Note: the PDK is modified. The flow below ran on ASAP7 with modified .lib files, in which the cells' delays, pin capacitances and power were randomly rescaled. The results are therefore not those of the original ASAP7. The other PDK files (.lef, .gds, wire RC) are unchanged.

--- src/rtl/name_component_assembler.sv ---
// Assembles a stream of name component words into one fixed-width name record.
// Both sides use valid/ready: a transfer happens on a rising edge where valid and ready are both high.
module name_component_assembler #(
    parameter int WORD_SIZE       = 32,
    parameter int MAX_NAME_LENGTH = 8,
    parameter int LEN_SIZE        = 4
) (
    input  logic                                 clk_in,
    input  logic                                 rst_n_in,
    input  logic                                 comp_valid_in,
    input  logic [WORD_SIZE-1:0]                 comp_word_in,
    input  logic                                 comp_last_in,
    output logic                                 comp_ready_out,
    output logic                                 name_valid_out,
    output logic [WORD_SIZE*MAX_NAME_LENGTH-1:0] name_words_out,
    output logic [LEN_SIZE-1:0]                  name_len_out,
    output logic                                 name_overflow_out,
    input  logic                                 name_ready_in,
    output logic [1:0]                           state_dbg_out
);

    typedef enum logic [1:0] {
        COLLECT = 2'd0,
        DISCARD = 2'd1,
        HOLD    = 2'd2
    } state_t;

    state_t                                 state_q;
    state_t                                 state_d;
    logic                                   ready_en_q;
    logic [WORD_SIZE-1:0]                   slot_q [MAX_NAME_LENGTH];
    logic [LEN_SIZE-1:0]                    wr_idx_q;
    logic [LEN_SIZE-1:0]                    len_q;
    logic                                   ovf_q;
    logic [WORD_SIZE*MAX_NAME_LENGTH-1:0]   masked_words;
    logic                                   word_xfer;
    logic                                   collect_xfer;
    logic                                   last_slot;
    logic                                   move;

    assign state_dbg_out = state_q;
    assign word_xfer     = comp_valid_in && comp_ready_out;
    assign collect_xfer  = word_xfer && (state_q == COLLECT);
    assign last_slot     = (wr_idx_q == LEN_SIZE'(MAX_NAME_LENGTH - 1));
    // The output register is free when empty or being consumed on this same edge.
    assign move          = (state_q == HOLD) && (!name_valid_out || name_ready_in);

    always_comb begin
        state_d        = state_q;
        comp_ready_out = ready_en_q && (state_q != HOLD);
        case (state_q)
            COLLECT: begin
                if (word_xfer) begin
                    if (comp_last_in)   state_d = HOLD;
                    else if (last_slot) state_d = DISCARD;
                end
            end
            DISCARD: begin
                if (word_xfer && comp_last_in) state_d = HOLD;
            end
            HOLD: begin
                if (move) state_d = COLLECT;
            end
            default: state_d = COLLECT;
        endcase
    end

    always_comb begin
        masked_words = '0;
        for (int k = 0; k < MAX_NAME_LENGTH; k++) begin
            masked_words[k*WORD_SIZE +: WORD_SIZE] = (LEN_SIZE'(k) < len_q) ? slot_q[k] : '0;
        end
    end

    always_ff @(posedge clk_in or negedge rst_n_in) begin
        if (!rst_n_in) begin
            state_q    <= COLLECT;
            ready_en_q <= 1'b0;
        end else begin
            state_q    <= state_d;
            ready_en_q <= 1'b1;
        end
    end

    // Assembly buffer: cleared as a whole when its contents move to the output register.
    always_ff @(posedge clk_in or negedge rst_n_in) begin
        if (!rst_n_in) begin
            for (int k = 0; k < MAX_NAME_LENGTH; k++) slot_q[k] <= '0;
            wr_idx_q <= '0;
            len_q    <= '0;
            ovf_q    <= 1'b0;
        end else begin
            for (int k = 0; k < MAX_NAME_LENGTH; k++) begin
                if (move) begin
                    slot_q[k] <= '0;
                end else if (collect_xfer && (wr_idx_q == LEN_SIZE'(k))) begin
                    slot_q[k] <= comp_word_in;
                end
            end
            if (move) begin
                wr_idx_q <= '0;
                len_q    <= '0;
                ovf_q    <= 1'b0;
            end else if (collect_xfer) begin
                wr_idx_q <= wr_idx_q + LEN_SIZE'(1);
                if (comp_last_in)   len_q <= wr_idx_q + LEN_SIZE'(1);
                else if (last_slot) ovf_q <= 1'b1;
            end else if (word_xfer && (state_q == DISCARD) && comp_last_in) begin
                len_q <= LEN_SIZE'(MAX_NAME_LENGTH);
            end
        end
    end

    always_ff @(posedge clk_in or negedge rst_n_in) begin
        if (!rst_n_in) begin
            name_valid_out    <= 1'b0;
            name_words_out    <= '0;
            name_len_out      <= '0;
            name_overflow_out <= 1'b0;
        end else if (move) begin
            name_valid_out    <= 1'b1;
            name_words_out    <= masked_words;
            name_len_out      <= len_q;
            name_overflow_out <= ovf_q;
        end else if (name_valid_out && name_ready_in) begin
            name_valid_out    <= 1'b0;
        end
    end

endmodule

--- config.mk ---
export PLATFORM = asap7
export DESIGN_NAME = name_component_assembler
export DESIGN_NICKNAME = d
export VERILOG_FILES = /design/src/rtl/name_component_assembler.sv
export SDC_FILE = /design/constraint.sdc
export NUM_CORES = 1
export LEC_CHECK = 0
export BC_NLDM_LIB_FILES = /design/modified/asap7sc7p5t_AO_RVT_FF_nldm_211120.lib /design/modified/asap7sc7p5t_INVBUF_RVT_FF_nldm_220122.lib /design/modified/asap7sc7p5t_OA_RVT_FF_nldm_211120.lib /design/modified/asap7sc7p5t_SIMPLE_RVT_FF_nldm_211120.lib /design/modified/asap7sc7p5t_SEQ_RVT_FF_nldm_220123.lib
export BUFFER_PORTS_ARGS = -buffer_cell BUFx2_ASAP7_75t_R
export CORE_AREA = 1 1 24.9 48.9
export CORNER = BC
export CTS_BUF_LIST = BUFx8_ASAP7_75t_R BUFx16f_ASAP7_75t_R
export DETAILED_ROUTE_END_ITERATION = 8
export DIE_AREA = 0 0 25.9 49.9
export PLACE_DENSITY = 0.47
export SLEW_MARGIN = 10
export SYNTH_ARGS = -nofsm -noshare
export SYNTH_HDL_FRONTEND = slang
export SYNTH_SLANG_ARGS = --single-unit
--- constraint.sdc ---
# times in ps, capacitances in fF
create_clock -name clk_in -period 521 [get_ports clk_in]
set_input_delay 52.1 -clock clk_in [delete_from_list [all_inputs] [get_ports clk_in]]
set_output_delay 52.1 -clock clk_in [all_outputs]
set_load 0.5 [all_outputs]
--- asap7_excerpts/config.mk ---
# From asap7/config.mk (excerpt)
# A value set with ?= is a default, which the design's own settings replace.
export DONT_USE_CELLS          = *x1p*_ASAP7* *xp*_ASAP7*
export DONT_USE_CELLS          += SDF* ICG*
export IO_PLACER_H             ?= M4
export IO_PLACER_V             ?= M5
export PLACE_DENSITY ?= 0.60
export MIN_ROUTING_LAYER       ?= M2
export MIN_CLK_ROUTING_LAYER   ?= M4
export MAX_ROUTING_LAYER       ?= M7
--- asap7_excerpts/tech.lef ---
# From asap7/lef/asap7_tech_1x_201209.lef (excerpt)
LAYER M1
  TYPE ROUTING ;
  DIRECTION VERTICAL ;
  PITCH 0.036 ;
  WIDTH 0.018 ;
END M1
LAYER M2
  TYPE ROUTING ;
  DIRECTION HORIZONTAL ;
  WIDTH 0.018 ;
  PITCH 0.045 0.036 ;
END M2
LAYER M3
  TYPE ROUTING ;
  DIRECTION VERTICAL ;
  PITCH 0.036 ;
  WIDTH 0.018 ;
END M3
LAYER M4
  TYPE ROUTING ;
  DIRECTION HORIZONTAL ;
  PITCH 0.048 ;
  WIDTH 0.024 ;
END M4
LAYER M5
  TYPE ROUTING ;
  DIRECTION VERTICAL ;
  PITCH 0.048 ;
  WIDTH 0.024 ;
END M5
LAYER M6
  TYPE ROUTING ;
  DIRECTION HORIZONTAL ;
  PITCH 0.064 ;
  WIDTH 0.032 ;
END M6
LAYER M7
  TYPE ROUTING ;
  DIRECTION VERTICAL ;
  PITCH 0.064 ;
  WIDTH 0.032 ;
  TYPE ROUTING ;
  DIRECTION VERTICAL ;
END M7
# From asap7/lef/asap7sc7p5t_28_R_1x_220121a.lef (excerpt)
SITE asap7sc7p5t
  CLASS CORE ;
  SIZE 0.054 BY 0.270 ;
END asap7sc7p5t
--- asap7_excerpts/setRC.tcl ---
# From asap7/setRC.tcl (excerpt)
# kohm/um and fF/um, for estimates until the routed wires are extracted.
set_layer_rc -layer M2 -resistance 4.62311E-02 -capacitance 1.84542E-01
set_layer_rc -layer M3 -resistance 3.63251E-02 -capacitance 1.53955E-01
set_layer_rc -layer M4 -resistance 2.03083E-02 -capacitance 1.89434E-01
set_layer_rc -layer M5 -resistance 1.93005E-02 -capacitance 1.71593E-01
set_layer_rc -layer M6 -resistance 1.18619E-02 -capacitance 1.76146E-01
set_layer_rc -layer M7 -resistance 1.25311E-02 -capacitance 1.47030E-01
set_wire_rc -signal -resistance 3.23151E-02 -capacitance 1.73323E-01
set_wire_rc -clock -resistance 5.13971E-02 -capacitance 1.44549E-01
--- asap7_excerpts/modified/cells.lib ---
/* modified .lib: these are not the original PDK's values */
/* Excerpt of the modified library that the flow read. It holds, for a selection of cell families,
   the type with the most total area after synthesis of the first run. Some cells of the worst setup
   path after layout of the first run are included. Some of that path's arcs have their delay table,
   with only the index points near the path's slews and loads. Of an arc's conditions, only those
   that set its delay on the path are kept. Further tables are examples, with their first few index
   points only. All files have the units and conditions of the first. Other cells, attributes and
   tables are omitted. */
/* /design/modified/asap7sc7p5t_AO_RVT_FF_nldm_211120.lib (modified) */
library (asap7sc7p5t_AO_RVT_FF_nldm_211120) {
  delay_model : table_lookup;
  capacitive_load_unit (1,ff);
  leakage_power_unit : "1pW";
  time_unit : "1ps";
  voltage_unit : "1V";
  nom_voltage : 0.77;
  lu_table_template (delay_template_7x7_x1) {
    variable_1 : input_net_transition;
    variable_2 : total_output_net_capacitance;
  }
  cell (AO21x1_ASAP7_75t_R) {
    area : 0.08748;
    leakage_power () {
      value : 72.1733;
    }
    pin (Y) {
      direction : output;
      function : "(A1 * A2) + (B)";
      timing () {
        related_pin : "A1";
        timing_sense : positive_unate;
        timing_type : combinational;
        cell_rise (delay_template_7x7_x1) {
          index_1 ("5, 10, 20");
          index_2 ("0.72, 1.44, 2.88");
          values ( \
            "7.99858, 9.47414, 12.1171", \
            "8.5681, 10.0461, 12.6855", \
            "9.51106, 11.0161, 13.6836" \
          );
        }
      }
    }
    pin (A1) {
      direction : input;
      capacitance : 0.576607;
    }
    pin (A2) {
      direction : input;
      capacitance : 0.589781;
    }
    pin (B) {
      direction : input;
      capacitance : 0.590051;
    }
  }
}
/* /design/modified/asap7sc7p5t_INVBUF_RVT_FF_nldm_220122.lib (modified) */
library (asap7sc7p5t_INVBUF_RVT_FF_nldm_211120) {
  lu_table_template (delay_template_7x7_x1) {
    variable_1 : input_net_transition;
    variable_2 : total_output_net_capacitance;
  }
  power_lut_template (power_template_7x7_x1) {
    variable_1 : input_transition_time;
    variable_2 : total_output_net_capacitance;
  }
  cell (BUFx2_ASAP7_75t_R) {
    area : 0.0729;
    leakage_power () {
      value : 99.1556;
    }
    pin (Y) {
      direction : output;
      function : "A";
    }
    pin (A) {
      direction : input;
      capacitance : 0.657828;
    }
  }
  cell (BUFx3_ASAP7_75t_R) {
    area : 0.08748;
    pin (Y) {
      direction : output;
      function : "A";
      timing () {
        related_pin : "A";
        timing_sense : positive_unate;
        timing_type : combinational;
        cell_fall (delay_template_7x7_x1) {
          index_1 ("80, 160, 320");
          index_2 ("46.08, 92.16");
          values ( \
            "66.2486, 102.508", \
            "75.9998, 112.316", \
            "90.635, 126.969" \
          );
        }
      }
    }
    pin (A) {
      direction : input;
      capacitance : 0.790605;
    }
  }
  cell (INVx1_ASAP7_75t_R) {
    area : 0.04374;
    leakage_power () {
      value : 29.3546;
    }
    pin (Y) {
      direction : output;
      function : "!A";
      internal_power () {
        related_pin : "A";
        rise_power (power_template_7x7_x1) {
          index_1 ("5, 10, 20");
          index_2 ("0.72, 1.44");
          values ( \
            "0.162359, 0.167214", \
            "0.156323, 0.159246", \
            "0.158432, 0.159573" \
          );
        }
      }
    }
    pin (A) {
      direction : input;
      capacitance : 0.738413;
    }
  }
  cell (INVx3_ASAP7_75t_R) {
    area : 0.0729;
    pin (Y) {
      direction : output;
      function : "!A";
      timing () {
        related_pin : "A";
        timing_sense : negative_unate;
        timing_type : combinational;
        cell_fall (delay_template_7x7_x1) {
          index_1 ("20, 40, 80, 160");
          index_2 ("2.88, 5.76, 11.52");
          values ( \
            "9.1431, 12.842, 18.5505", \
            "11.518, 16.4977, 24.1046", \
            "14.4035, 21.0714, 31.2435", \
            "17.5772, 26.3958, 40.1167" \
          );
        }
      }
    }
    pin (A) {
      direction : input;
      capacitance : 2.11621;
    }
  }
}
/* /design/modified/asap7sc7p5t_OA_RVT_FF_nldm_211120.lib (modified) */
library (asap7sc7p5t_OA_RVT_FF_nldm_211120) {
  lu_table_template (delay_template_7x7_x1) {
    variable_1 : input_net_transition;
    variable_2 : total_output_net_capacitance;
  }
  power_lut_template (power_template_7x7_x1) {
    variable_1 : input_transition_time;
    variable_2 : total_output_net_capacitance;
  }
  cell (OAI21x1_ASAP7_75t_R) {
    area : 0.11664;
    pin (Y) {
      direction : output;
      function : "(!A1 * !A2) + (!B)";
      timing () {
        related_pin : "B";
        timing_sense : negative_unate;
        timing_type : combinational;
        when : "(!A1 * A2)";
        cell_rise (delay_template_7x7_x1) {
          index_1 ("10, 20");
          index_2 ("0.72, 1.44");
          values ( \
            "4.15466, 5.0958", \
            "5.40663, 6.68674" \
          );
        }
      }
    }
    pin (A1) {
      direction : input;
      capacitance : 1.49944;
    }
    pin (A2) {
      direction : input;
      capacitance : 1.30549;
    }
    pin (B) {
      direction : input;
      capacitance : 1.66846;
    }
  }
  cell (OAI22x1_ASAP7_75t_R) {
    area : 0.1458;
    leakage_power () {
      value : 115.275;
    }
    pin (Y) {
      direction : output;
      function : "(!A1 * !A2) + (!B1 * !B2)";
      internal_power () {
        related_pin : "B2";
        when : "(!A1 * A2 * !B1)";
        rise_power (power_template_7x7_x1) {
          index_1 ("5, 10");
          index_2 ("0.72, 1.44");
          values ( \
            "0.38311, 0.384127", \
            "0.376545, 0.376859" \
          );
        }
      }
    }
    pin (A1) {
      direction : input;
      capacitance : 1.44914;
    }
    pin (A2) {
      direction : input;
      capacitance : 1.61558;
    }
    pin (B1) {
      direction : input;
      capacitance : 1.33631;
    }
    pin (B2) {
      direction : input;
      capacitance : 1.5116;
    }
  }
}
/* /design/modified/asap7sc7p5t_SIMPLE_RVT_FF_nldm_211120.lib (modified) */
library (asap7sc7p5t_SIMPLE_RVT_FF_nldm_250407) {
  lu_table_template (delay_template_7x7) {
    variable_1 : input_net_transition;
    variable_2 : total_output_net_capacitance;
  }
  cell (AND3x1_ASAP7_75t_R) {
    area : 0.08748;
    cell_leakage_power : 61.2582;
    leakage_power () {
      value : 61.2582;
    }
    pin (Y) {
      direction : output;
      function : "(A * B * C)";
      timing () {
        related_pin : "A";
        timing_sense : positive_unate;
        timing_type : combinational;
        cell_rise (delay_template_7x7) {
          index_1 ("5, 10");
          index_2 ("0.72, 1.44");
          values ( \
            "13.4689, 15.6579", \
            "14.5427, 16.7195" \
          );
        }
      }
    }
    pin (A) {
      direction : input;
      capacitance : 0.620656;
    }
    pin (B) {
      direction : input;
      capacitance : 0.581825;
    }
    pin (C) {
      direction : input;
      capacitance : 0.613146;
    }
  }
  cell (NAND2x1_ASAP7_75t_R) {
    area : 0.08748;
    cell_leakage_power : 109.534;
    leakage_power () {
      value : 109.534;
    }
    pin (Y) {
      direction : output;
      function : "(!A) + (!B)";
      timing () {
        related_pin : "A";
        timing_sense : negative_unate;
        timing_type : combinational;
        cell_rise (delay_template_7x7) {
          index_1 ("5, 10");
          index_2 ("0.72, 1.44");
          values ( \
            "5.73866, 7.22033", \
            "6.95155, 8.44207" \
          );
        }
      }
    }
    pin (A) {
      direction : input;
      capacitance : 1.04661;
    }
    pin (B) {
      direction : input;
      capacitance : 1.04813;
    }
  }
  cell (NOR2x1_ASAP7_75t_R) {
    area : 0.08748;
    cell_leakage_power : 38.0745;
    leakage_power () {
      value : 38.0745;
    }
    pin (Y) {
      direction : output;
      function : "(!A * !B)";
      timing () {
        related_pin : "A";
        timing_sense : negative_unate;
        timing_type : combinational;
        cell_rise (delay_template_7x7) {
          index_1 ("5, 10, 20");
          index_2 ("0.72, 1.44");
          values ( \
            "5.14832, 6.5817", \
            "6.07307, 7.5522", \
            "7.26445, 9.02797" \
          );
        }
      }
    }
    pin (A) {
      direction : input;
      capacitance : 0.904235;
    }
    pin (B) {
      direction : input;
      capacitance : 0.916478;
    }
  }
  cell (OR3x1_ASAP7_75t_R) {
    area : 0.08748;
    cell_leakage_power : 70.6225;
    leakage_power () {
      value : 70.6225;
    }
    pin (Y) {
      direction : output;
      function : "(A) + (B) + (C)";
    }
    pin (A) {
      direction : input;
      capacitance : 0.640621;
    }
    pin (B) {
      direction : input;
      capacitance : 0.600923;
    }
    pin (C) {
      direction : input;
      capacitance : 0.633343;
    }
  }
  cell (OR3x4_ASAP7_75t_R) {
    area : 0.13122;
    pin (Y) {
      direction : output;
      function : "(A) + (B) + (C)";
      timing () {
        related_pin : "B";
        timing_sense : positive_unate;
        timing_type : combinational;
        cell_fall (delay_template_7x7) {
          index_1 ("10, 20");
          index_2 ("23.04, 46.08, 92.16");
          values ( \
            "41.9339, 54.0787, 76.3883", \
            "43.7362, 55.8976, 78.2122" \
          );
        }
      }
    }
    pin (A) {
      direction : input;
      capacitance : 0.641358;
    }
    pin (B) {
      direction : input;
      capacitance : 0.601044;
    }
    pin (C) {
      direction : input;
      capacitance : 0.629429;
    }
  }
  cell (TIEHIx1_ASAP7_75t_R) {
    area : 0.04374;
    cell_leakage_power : 0.847549;
    leakage_power () {
      value : 0.847549;
    }
    pin (H) {
      direction : output;
      function : "1";
    }
  }
  cell (XNOR2x2_ASAP7_75t_R) {
    area : 0.16038;
    cell_leakage_power : 192.956;
    leakage_power () {
      value : 192.956;
    }
    pin (Y) {
      direction : output;
      function : "(A * B) + (!A * !B)";
      timing () {
        related_pin : "A";
        timing_sense : non_unate;
        timing_type : combinational;
        cell_rise (delay_template_7x7) {
          index_1 ("5, 10");
          index_2 ("1.44, 2.88");
          values ( \
            "12.8559, 14.2617", \
            "13.5722, 14.9814" \
          );
        }
      }
    }
    pin (A) {
      direction : input;
      capacitance : 0.995661;
    }
    pin (B) {
      direction : input;
      capacitance : 0.933193;
    }
  }
}
/* /design/modified/asap7sc7p5t_SEQ_RVT_FF_nldm_220123.lib (modified) */
library (asap7sc7p5t_SEQ_RVT_FF_nldm_220123) {
  lu_table_template (delay_template_7x7) {
    variable_1 : input_net_transition;
    variable_2 : total_output_net_capacitance;
  }
  power_lut_template (passive_power_template_7x1) {
    variable_1 : input_transition_time;
  }
  cell (DFFASRHQNx1_ASAP7_75t_R) {
    area : 0.37908;
    leakage_power () {
      value : 171.604;
    }
    pin (QN) {
      direction : output;
      function : "IQN";
      timing () {
        related_pin : "CLK";
        timing_sense : non_unate;
        timing_type : rising_edge;
        cell_rise (delay_template_7x7) {
          index_1 ("10, 20, 40");
          index_2 ("5.76, 11.52, 23.04");
          values ( \
            "63.8354, 82.1504, 116.247", \
            "66.8443, 85.1524, 119.25", \
            "71.2039, 89.5046, 123.623" \
          );
        }
      }
    }
    pin (CLK) {
      direction : input;
      capacitance : 0.623908;
      internal_power () {
        when : "(!D * !RESETN * !SETN * !QN)";
        rise_power (passive_power_template_7x1) {
          index_1 ("5, 10, 20");
          values ( \
            "0.35457, 0.34944, 0.34447" \
          );
        }
      }
    }
    pin (D) {
      direction : input;
      capacitance : 0.773052;
    }
    pin (RESETN) {
      direction : input;
      capacitance : 0.995607;
    }
    pin (SETN) {
      direction : input;
      capacitance : 1.44393;
    }
    ff (IQN,IQNN) {
      clear : "!SETN";
      clocked_on : "CLK";
      next_state : "!D";
      preset : "!RESETN";
    }
  }
}
(results with the modified .lib)
# Use of the excerpt's cells after synthesis of the first run
[synth_cell_usage] cell_type="DFFASRHQNx1" n=530 total_area_um2=200.912
[synth_cell_usage] cell_type="OAI22x1" n=193 total_area_um2=28.139
[synth_cell_usage] cell_type="INVx1" n=327 total_area_um2=14.303
[synth_cell_usage] cell_type="NOR2x1" n=142 total_area_um2=12.422
[synth_cell_usage] cell_type="AO21x1" n=139 total_area_um2=12.160
[synth_cell_usage] cell_type="AND3x1" n=122 total_area_um2=10.673
[synth_cell_usage] cell_type="OAI21x1" n=87 total_area_um2=10.148
[synth_cell_usage] cell_type="OR3x1" n=93 total_area_um2=8.136
[synth_cell_usage] cell_type="BUFx2" n=94 total_area_um2=6.853
[synth_cell_usage] cell_type="BUFx3" n=47 total_area_um2=4.112
[synth_cell_usage] cell_type="NAND2x1" n=11 total_area_um2=0.962
[synth_cell_usage] cell_type="XNOR2x2" n=2 total_area_um2=0.321
[synth_cell_usage] cell_type="INVx3" n=2 total_area_um2=0.146
[synth_cell_usage] cell_type="TIEHIx1" n=1 total_area_um2=0.044
[synth_cell_usage] cell_type="types not in the excerpt (19)" n=364 total_area_um2=41.261
[synth_cell_usage] cell_type="total" n=2154 total_area_um2=350.591

# Cell delays on the worst setup path of the routed design of the first run
# With extracted wires. A load is pins plus wire; the timer also models wire resistance, so a delay can differ from the table's value at that load.
[layout_path_start] path_kind="flip-flop to flip-flop" launch_clk_at_ps=70.6
[layout_path_arcs] cell_type="DFFASRHQNx1" arc="CLK -> QN" edges="rise -> rise" wire_delay_in_ps=0.0 input_slew_ps=18.5 fanout=6 load_fF=6.28 cell_delay_ps=67.8
[layout_path_arcs] cell_type="INVx3" arc="A -> Y" edges="rise -> fall" wire_delay_in_ps=0.6 input_slew_ps=53.2 fanout=5 load_fF=3.84 cell_delay_ps=14.1
[layout_path_arcs] cell_type="OR3x4" arc="B -> Y" edges="fall -> fall" wire_delay_in_ps=0.4 input_slew_ps=19.5 fanout=84 load_fF=78.09 cell_delay_ps=56.1
[layout_path_arcs] cell_type="BUFx3" arc="A -> Y" edges="fall -> fall" wire_delay_in_ps=33.7 input_slew_ps=139.9 fanout=72 load_fF=66.78 cell_delay_ps=73.4
[layout_path_arcs] cell_type="OR3x1" arc="B -> Y" edges="fall -> fall" wire_delay_in_ps=36.7 input_slew_ps=170.4 fanout=1 load_fF=2.76 cell_delay_ps=38.6
[layout_path_arcs] cell_type="OAI21x1" arc="B -> Y" edges="fall -> rise" wire_delay_in_ps=0.7 input_slew_ps=17.7 fanout=1 load_fF=1.01 cell_delay_ps=5.6
[layout_path_end] arrival_time_ps=398.4 required_time_ps=575.2 slack_ps=176.8

(results with the modified .lib)
==> results by group, run 1 <==
Status
  • Outcome: finished clean

Global route
  • Largest net degree at the start of global routing: approximately 100
  • Vias in the first global route: between 20000 and 25000
  • Final global-route overflow total: 0
  • Total Routing Usage GR: under 10%
  • First-pass GRT wire length: 14.1 mm

Setup path
  • CP max FO: 84
  • Worst reg2reg path depth: 5
  • Crit-path cells: INVx3 > OR3x4 > BUFx3 > OR3x1 > OAI21x1
  • Slowest stage delay, CP: ~73 ps
  • Data arrival, critical path: 398 ps
  • Crit end category: flip-flop
  • CP Buf/Inv Count: 2
  • Critical-path top delay cell: BUFx3
  • Register-to-register setup slack: 177 ps
  • Crit Reg-Reg Startpoint: state_dbg_out[0]$_DFFE_PN0P_
  • Setup Crit Path Kind: flip-flop to flip-flop
  • Startpoint types: flip-flop
  • Critical Path RT: between 500 and 600 ps
  • Delay-heaviest family, CP: simple AND/OR/NAND/NOR gates
  • Reg-to-reg endpoint: name_words_out[97]$_DFFE_PN0P_
  • Worst setup path startpoint: state_dbg_out[0]$_DFFE_PN0P_
  • CP Capture Point: name_words_out[97]$_DFFE_PN0P_
  • Critical Path Stages: 5

Routing
  • DRC: 0
  • Wirelength per Cell: slightly above 3 microns
  • Routed WL: just under 10 mm
  • Via density: 7.36
  • Via Count: about 24000
  • Routed Antenna Nets: 0
  • Iteration count of the initial detailed-routing pass: 4
  • DR iter-0 viols: between 500 and 600

Timing
  • RSZ-0062 raised after global routing: no
  • Fmax: 2.91 GHz
  • Worst-margin pin slew: about 270 ps
  • Clk_skew: approximately 10 ps
  • Slew margin rel.: between 10% and 20%
  • Period minus WS final: between 300 and 400 ps
  • Final setup vio count: 0
  • Final period util: 66.1%
  • Setup total negative slack: 0 ps
  • Hold Vio Cnt, Final: 0
  • Slew Viols, Final: 0

Finish
  • FILL cells: between 5000 and 6000
  • Commonest non-fill, non-tap cell in the layout: TIEHIx1
  • Utilization after layout: 35.5%
  • Inserted Diodes: 0
  • Storage element area: between 200 and 250 sq um
  • Area of the multi-input gates: 117 sq um
  • Syn-to-layout area delta: 15.6%
  • Share of layout cells above drive strength 1: around a fifth
  • Fin area: around 400 sq um
  • Commonest cells after routing, fill and taps aside: 531 x TIEHIx1, 530 x DFFASRHQNx1, 331 x INVx1
  • Final net count: approximately 3000

Synth
  • Synth Area per Inst: between 0.15 and 0.2 sq um
  • Synth cell types: 33
  • Synthesis Warnings: 1
  • Synth async-reset ratio: 100%
  • Mapped cell area: 351 sq um
  • Ys flop type: DFFASRHQNx1
  • Synth Instances: between 2000 and 2500
  • Register bit count reported by yosys: 530
  • Sequential element share of the synthesized area: a little under three fifths

Clock network
  • CTS HTree Levels: 1
  • Clock insertion delay at the later pin of the skew report: a little over 70 ps
  • Clock transition at path regs: 19 ps
  • Max Root-Sink Buffers: 3
  • CTS tree: built
  • # clock sinks: 530
  • CTS Buf Count: 25
  • Root Driver: BUFx16f

Pwr
  • Leakage: 162 nW
  • Comb pwr share: roughly 29%
  • Switching share of total power: around 40%
  • Clock share of power: roughly a fifth
  • Power Internal: between 3 and 4 mW
  • VDD IR-drop max: between 0.005 and 0.006 V
  • Seq pwr share: approximately half
  • Net Switching: roughly 2 mW
  • Final Power: about 5.0 mW
  • PwrDens: 12300 mW/mm^2

Floorplanning
  • Die footprint: around 0.0013 sq mm
  • Chip height: about 50 microns
  • Initial Util: between 30 and 40%
  • Ports: 302
  • Row count: 177
  • Core area: between 0.001 and 0.0015 sq mm
  • Width of the chip: 25.9 microns

Min path
  • Hold path start: name_ready_in
  • Hold crit path type: input port to flip-flop

Job
  • Maxcap violations: 0

Placed design
  • Post-DP Area: around 390 sq um
  • Port-buffer cells: around 300
  • DP Wirelength: slightly above 6 mm
  • Routability cong.: 0.546
==> timing repair <==
| action | 4_1_cts | 5_1_grt |
|---|---|---|
| setup buffers | 0 | 0 |
| hold buffers | 7 | 0 |
| endpoints found under the hold margin | 38 | 0 |
| gates resized for setup | 0 | 0 |
==> registers in the layout, summed over array words and instances, names as in the netlist <==
name               count
state_dbg_out          2
name_valid_out         1
ready_en_q             1
name_overflow_out      1
ovf_q                  1
name_len_out           4
slot_q               256
wr_idx_q               4
len_q                  4
name_words_out       256
==> stage by stage <==
| stage | std cells | hold WS (ps) | setup slack, ps |
|---|---|---|---|
| 6_report | 3251 | 7.16 | 177 |
| 2_1_floorplan | 2684 | 33.3 | 326 |
| 5_1_grt | 3251 | 1.27 | 173 |
| 3_3_place_gp | 3194 | 40.1 | 206 |
| 4_1_cts | 3250 | 0.346 | 198 |
| 3_5_place_dp | 3198 | 40.3 | 206 |
==> cell usage after synthesis, types with 2 or more instances <==
cell type      n  share of area [%]
AND2x2        51                1.3
AND3x1       122                3.0
AND4x1        46                1.3
AND5x2         2               0.17
AO21x1       139                3.5
AOI21x1       64                2.1
BUFx12f       11               0.82
BUFx2         94                2.0
BUFx3         47                1.2
BUFx4f        15               0.50
BUFx6f        16               0.67
DFFASRHQNx1  530                 57
INVx1        327                4.1
INVx3          2              0.042
NAND2x1       11               0.27
NOR2x1       142                3.5
NOR3x1         2              0.091
OA211x2       35                1.2
OA21x2       111                3.2
OAI21x1       87                2.9
OAI22x1      193                8.0
OR2x2          3              0.075
OR3x1         93                2.3
XNOR2x2        2              0.091
==> layout make-up <==
cell class	count	share of cell area [%]
sequential	530	49.6
multi-input combinational	1111	29.0
timing repair buffer	351	6.97
tie	531	5.73
inverter	329	3.57
tap	354	2.55
clock buffer	30	2.30
clock inverter	15	0.317
==> kinds of logic (layout without fill, tap and decap cells) <==
family | count (synthesis) | in the layout | share of synthesized area (%)
buffers and inverters | 512 | 725 | 9.24
DFF | 530 | 530 | 57.3
other | 1 | 531 | 0.0125
AOI/OAI and AO/OA | 633 | 633 | 21.1
xor gates and xnor gates | 2 | 2 | 0.0915
and+or+nand+nor | 476 | 476 | 12.3
==> routing by layer <==
layer  GRT usage [%]  wire (microns)  part of all wire, %
M7                 0               0                    0
M6                 0               0                    0
M5             0.987             122                  1.2
M4              2.18             940                  9.5
M3              16.6            4490                   46
M2              24.2            4300                   44
==> power groups by stage <==
stage	Clock [mW]	Combinational [mW]	Sequential, mW
after floorplan	0	1.08	2.48
after global placement	0	1.44	2.56
after detailed placement	0	1.45	2.56
after CTS	1.05	1.46	2.53
after global routing	1.09	1.54	2.56
final	1.03	1.44	2.53
==> worst register-to-register path, delay by kind of cell, from the launching register on <==
kind | cells | stage delay (ps)
AO/OA/AOI/OAI | 1 | 6
buffers and inverters | 2 | 122
flip-flops | 1 | 68
AND/OR/NAND/NOR | 2 | 132
==> worst min path at each step <==
stage	end	cells past startpoint
3_5_place_dp	name_words_out[17]$_DFFE_PN0P_	1
3_3_place_gp	name_words_out[26]$_DFFE_PN0P_	1
4_1_cts	name_valid_out$_DFFE_PN0P_	4
2_1_floorplan	len_q[0]$_DFFE_PN0P_	0
6_report	name_valid_out$_DFFE_PN0P_	4
5_1_grt	name_valid_out$_DFFE_PN0P_	4
Note: power is estimated with default switching activity, not from simulation.
==> run 2, diff against run 1 <==
==> constraint.sdc (replaced) <==
# times in ps, capacitances in fF
create_clock -name clk_in -period 350 [get_ports clk_in]
set_input_delay 35 -clock clk_in [delete_from_list [all_inputs] [get_ports clk_in]]
set_output_delay 35 -clock clk_in [all_outputs]
set_load 0.5 [all_outputs]
(results with the modified .lib)
==> run 2 against run 1 <==
Core utilization is 0.56 points higher. Register-to-register slack got worse by 120 ps. Sequential power increased by 49%. Final area increased by 1.6%. First-iteration DRC count rose by 4.4%. Via count is 0.14% lower. Non-clock buffer count rose by 56. Clock power is 64% higher. Clock skew grew 1.3 ps. Critical path depth unchanged. Fmax increased by 16%. Worst hold slack worse by 2.4 ps.
==> results by group, run 2 (synthesis results as in run 1) <==
Status
  • Outcome: finished clean

Global route
  • Total Routing Usage GR: around 9.0%
  • Vias in the first global route: around 20000
  • Final global-route overflow total: 0
  • First-pass GRT wire length: approximately 14 mm
  • Largest net degree at the start of global routing: between 100 and 150

Timing
  • Final setup vio count: 0
  • Final period util: around 85%
  • RSZ-0062 raised after global routing: no
  • Period minus WS final: 296 ps
  • Clk_skew: 11.4 ps
  • Slew Viols, Final: 0
  • Hold Vio Cnt, Final: 0
  • Worst hold slack: 4.72 ps
  • Worst-margin pin slew: between 200 and 250 ps
  • Slew margin rel.: just over 30%
  • Fmax: between 3 and 4 GHz
  • Setup total negative slack: 0 ps

Clock network
  • CTS tree: built
  • Max Root-Sink Buffers: 3
  • PostCTS Resize Cnt: 0
  • CTS HTree Levels: 1
  • Clock insertion delay at the later pin of the skew report: roughly 73 ps
  • # Post-CTS Setup Buffers: 0
  • CTS Hold Bufs: 50
  • # clock sinks: between 500 and 600
  • CTS Buf Count: 26
  • Root Driver: BUFx16f
  • Clock transition at path regs: 23 ps

Setup path
  • Slowest stage delay, CP: about 70 ps
  • Data arrival, critical path: between 300 and 400 ps
  • Worst setup path startpoint: state_dbg_out[0]$_DFFE_PN0P_
  • Startpoint types: flip-flop
  • Crit end category: flip-flop
  • Crit Reg-Reg Startpoint: state_dbg_out[0]$_DFFE_PN0P_
  • Critical-path top delay cell: DFFASRHQNx1
  • Crit-path cells: INVx3 > OR3x4 > BUFx6f > OR3x1 > OAI21x1
  • CP max FO: between 100 and 150
  • Setup Crit Path Kind: flip-flop to flip-flop
  • Critical Path RT: 403 ps
  • Register-to-register setup slack: ~54 ps

Pwr
  • VDD IR-drop max: about 0.0059 V
  • Leakage: 168 nW
  • PwrDens: roughly 19000 mW/mm^2
  • Final Power: around 7.6 mW

Placed design
  • Port-buffer cells: 301
  • Routability cong.: 0.550
  • DP Wirelength: just over 6 mm

Floorplanning
  • Core area: roughly 0.0011 sq mm
  • Row count: about 180
  • Width of the chip: 25.9 microns
  • Chip height: 49.9 microns
  • Ports: ~300
  • Die footprint: 0.00129 sq mm
  • Initial Util: between 30% and 40%

Routing
  • Via density: around 7.2
  • DRC: 0
  • Via Count: about 24000
  • Routed WL: roughly 9.9 mm
  • DR iter-0 viols: 594
  • M4 wire length: 822 microns
  • Wirelength per Cell: about 3.0 microns
  • Iteration count of the initial detailed-routing pass: 4
  • Length of routed wiring on M2: ~4.5 mm
  • Routed Antenna Nets: 0
  • M3 wire len: ~4.5 mm

Finish
  • Syn-to-layout area delta: 17.4%
  • Inserted Diodes: 0
  • Commonest non-fill, non-tap cell in the layout: TIEHIx1
  • Commonest cells after routing, fill and taps aside: 531 x TIEHIx1, 530 x DFFASRHQNx1, 350 x BUFx2
  • Top Registers: name_words_out (256), slot_q (256)
  • Share of layout cells above drive strength 1: a little under a quarter
  • Final net count: 2973

Min path
  • Hold crit path type: input port to flip-flop
  • Hold path start: comp_word_in[3]

Job
  • Maxcap violations: 0
run 2: final cells by class:
class | instances | area (sq um)
Tie cell | 531 | 23.2
Fill cell | 5494 | 729
Clock buffer | 37 | 11.3
Inverter | 329 | 14.4
Sequential cell | 530 | 201
Multi-Input combinational cell | 1111 | 117
Clock inverter | 9 | 1.34
Timing Repair Buffer | 407 | 32.6
Tap cell | 354 | 10.3
run 2: metal layers:
metal | track usage, % | part of all wire, %
M7 | 0 | 0
M6 | 0 | 0
M5 | 0.987 | 1.3
M4 | 2.11 | 8.3
M3 | 16.6 | 45
M2 | 24.6 | 45
run 2: worst paths after layout:
kind	end	cells after the start
min	slot_q[227]$_DFFE_PN0P_	4
min in group asynchronous	name_words_out[104]$_DFFE_PN0P_	4
max in group asynchronous	name_words_out[224]$_DFFE_PN0P_	4
min reg2reg	name_words_out[72]$_DFFE_PN0P_	1
max reg2reg	name_words_out[98]$_DFFE_PN0P_	5
max	name_words_out[98]$_DFFE_PN0P_	5
run 2: through the flow:
stage | setup slack (ps) | cell area, sq um | utilization [%] | std cells
6_report | 53.6 | 412 | 36.1 | 3308
5_1_grt | 56.9 | 412 | 36.1 | 3308
4_1_cts | 85.2 | 412 | 36.1 | 3308
3_5_place_dp | 95.4 | 395 | 34.7 | 3212
3_3_place_gp | 97.7 | 395 | 34.7 | 3212
2_1_floorplan | 155 | 374 | - | 2684
run 2: worst max-delay path, delay by kind of cell (launching register included):
kind	cells	cell delay (ps)
buffers and inverters	2	47
DFF	1	70
and+or+nand+nor	2	83
AOI/OAI and AO/OA	1	6
run 2: where the power goes:
part | switching [mW] | internal (mW) | total [mW] | leakage, nW
combinational | 1.27 | 0.882 | 2.15 | 104
clock | 0.984 | 0.708 | 1.69 | 13.7
sequential | 0.760 | 3.01 | 3.78 | 49.7
total | 3.01 | 4.60 | 7.62 | 168
==> run 3, diff against run 2 <==
--- a/config.mk
+++ b/config.mk
@@ -12,7 +12,7 @@
 export CTS_BUF_LIST = BUFx8_ASAP7_75t_R BUFx16f_ASAP7_75t_R
 export DETAILED_ROUTE_END_ITERATION = 8
 export DIE_AREA = 0 0 25.9 49.9
-export PLACE_DENSITY = 0.47
+export PLACE_DENSITY = 0.49
 export SLEW_MARGIN = 10
 export SYNTH_ARGS = -nofsm -noshare
 export SYNTH_HDL_FRONTEND = slang
==> constraint.sdc (replaced) <==
# times in ps, capacitances in fF
create_clock -name clk_in -period 240 [get_ports clk_in]
set_input_delay 24 -clock clk_in [delete_from_list [all_inputs] [get_ports clk_in]]
set_output_delay 24 -clock clk_in [all_outputs]
set_load 0.5 [all_outputs]
(results with the modified .lib)
==> run 3 against run 2 <==
Setup slack worse by 49 ps. Cell count grew 3.3%. Fmax grew 26%. Global-route usage increased by 0.43 points. Critical path depth increased by 1. Critical path type unchanged. Largest cell class unchanged. Register-to-register slack worse by 49 ps. Count of clock-buffer cells in the layout shrank 7. Total power up 44%.
==> results by group, run 3 (synthesis results as in run 1) <==
Status
  • Outcome: finished clean

Timing
  • Final period util: a little over nine tenths
  • Period minus WS final: between 200 and 250 ps
  • Setup total negative slack: 0 ps
  • Final setup vio count: 0
  • Clk_skew: about 11 ps
  • Worst-margin pin slew: between 100 and 150 ps
  • Final Worst Setup Slack: between 4 and 5 ps
  • Hold Vio Cnt, Final: 0
  • Slew Viols, Final: 0
  • RSZ-0062 raised after global routing: no
  • Fmax: about 4.2 GHz
  • Slew margin rel.: just over 60%

Clock network
  • Clock transition at path regs: between 20 and 25 ps
  • CTS HTree Levels: 1
  • Root Driver: BUFx16f
  • Clock insertion delay at the later pin of the skew report: between 70 and 80 ps
  • CTS Buf Count: 25
  • CTS tree: built
  • Max Root-Sink Buffers: 3
  • # clock sinks: 530

Pwr
  • Final Power: ~11 mW
  • VDD IR-drop max: around 0.0076 V
  • Leakage: 178 nW
  • PwrDens: 26100 mW/mm^2

Placed design
  • Pre-CTS setup slack: 21.0 ps
  • DP Wirelength: between 6 and 7 mm
  • Port-buffer cells: 301
  • Routability cong.: 0.552
  • Post-DP Area: about 400 sq um

Floorplanning
  • Chip height: around 50 microns
  • Width of the chip: 25.9 microns
  • Core area: around 0.0011 sq mm
  • Initial Util: approximately 31%
  • Die footprint: roughly 0.0013 sq mm
  • Ports: just over 300
  • Row count: 177

Job
  • Maxcap violations: 0

Finish
  • Fin area: 420 sq um
  • Commonest cells after routing, fill and taps aside: 531 x TIEHIx1, 530 x DFFASRHQNx1, 409 x BUFx2
  • Commonest non-fill, non-tap cell in the layout: TIEHIx1
  • Final net count: between 3000 and 4000
  • Top Registers: name_words_out (256), slot_q (256)
  • Inserted Diodes: 0
  • Share of layout cells above drive strength 1: approximately 25%
  • Syn-to-layout area delta: 19.7%

Global route
  • Vias in the first global route: just over 20000
  • Total Routing Usage GR: 9.41%
  • Largest net degree at the start of global routing: 58
  • Final global-route overflow total: 0
  • First-pass GRT wire length: 14.7 mm

Setup path
  • Setup Crit Path Kind: flip-flop to flip-flop
  • Reg-to-reg endpoint: name_words_out[109]$_DFFE_PN0P_
  • CP Buf/Inv Count: 3
  • Startpoint types: flip-flop
  • Critical Path RT: about 290 ps
  • Critical Path Stages: 6
  • Worst setup path startpoint: state_dbg_out[0]$_DFFE_PN0P_
  • Crit Reg-Reg Startpoint: state_dbg_out[0]$_DFFE_PN0P_
  • CP Capture Point: name_words_out[109]$_DFFE_PN0P_
  • Critical-path top delay cell: DFFASRHQNx1
  • Crit end category: flip-flop
  • Slowest stage delay, CP: 68 ps
  • CP max FO: 20
  • Data arrival, critical path: about 290 ps
  • Register-to-register setup slack: about 4.7 ps
  • Delay-heaviest family, CP: buffers and inverters
  • Crit-path cells: INVx3 > OR3x4 > BUFx6f > BUFx3 > OR3x1 > OAI21x1
  • Worst reg2reg path depth: 6

Routing
  • DRC: 0
  • Wirelength per Cell: a little over 3 microns
  • Routed WL: between 10 and 15 mm
  • Iteration count of the initial detailed-routing pass: 4
  • Via density: ~7.3
  • DR iter-0 viols: approximately 550
  • Routed Antenna Nets: 0
  • Via Count: 25000

Min path
  • Hold path start: comp_word_in[18]
  • Hold crit path type: input port to flip-flop
==> run 3: changes by cell type in the layout (fill, tap and decap cells not counted), sizes merged <==
cell     previous run  this run
BUF               444       553
CKINVDC             2         0
INV               336       338
==> run 3: area by class of cell <==
| class | instances | area, sq um |
|---|---|---|
| fillers | 5493 | 721 |
| flip-flops and latches | 530 | 201 |
| multi-input cells | 1111 | 117 |
| repair buffers | 523 | 43.5 |
| tie cells | 531 | 23.2 |
| inverters | 329 | 14.4 |
| well taps | 354 | 10.3 |
| clock buffers | 30 | 9.33 |
| clock inverters | 9 | 0.598 |
==> run 3: per-stage QoR <==
step / instances / hold slack (ps) / util, %
2_1_floorplan: 2684 / 5.24 / -
3_3_place_gp: 3267 / 28.3 / 35.2
3_5_place_dp: 3267 / 29.0 / 35.2
4_1_cts: 3415 / 0.00330 / 36.8
5_1_grt: 3417 / 2.31 / 36.8
6_report: 3417 / 4.00 / 36.8
==> run 3: repair_timing <==
action,in CTS,in global routing
gates resized for setup,0,3
setup buffers,0,2
endpoints found under the hold margin,420,0
hold buffers,109,0
setup endpoints to repair,0,8
==> run 3: worst min path at each step <==
stage	endpoint	slack [ps]	cells past startpoint
6_report	slot_q[82]$_DFFE_PN0P_	4	5
5_1_grt	slot_q[82]$_DFFE_PN0P_	2	5
3_3_place_gp	name_words_out[207]$_DFFE_PN0P_	28	1
2_1_floorplan	len_q[0]$_DFFE_PN0P_	5	0
4_1_cts	slot_q[176]$_DFFE_PN0P_	0.003	4
3_5_place_dp	name_words_out[208]$_DFFE_PN0P_	29	1
==> run 3: worst register-to-register path, stage delays in order (launching register included) <==
cell         delay (ps)
DFFASRHQNx1          68
INVx3                14
OR3x4                38
BUFx6f               35
BUFx3                33
OR3x1                23
OAI21x1               5
==> run 3: report_power, final <==
| part | switching [mW] | internal, mW |
|---|---|---|
| clock network | 1.35 | 0.848 |
| logic | 1.91 | 1.35 |
| registers | 1.11 | 4.40 |
| total | 4.37 | 6.60 |
==> run 3: per-layer routing <==
metal	track usage, %	part of all wire [%]	wire length, microns
M6	0	0	0
M3	18.0	47	4880
M2	25.0	42	4390
M4	2.23	9.7	1020
M5	1.04	1.4	148
M7	0	0	0
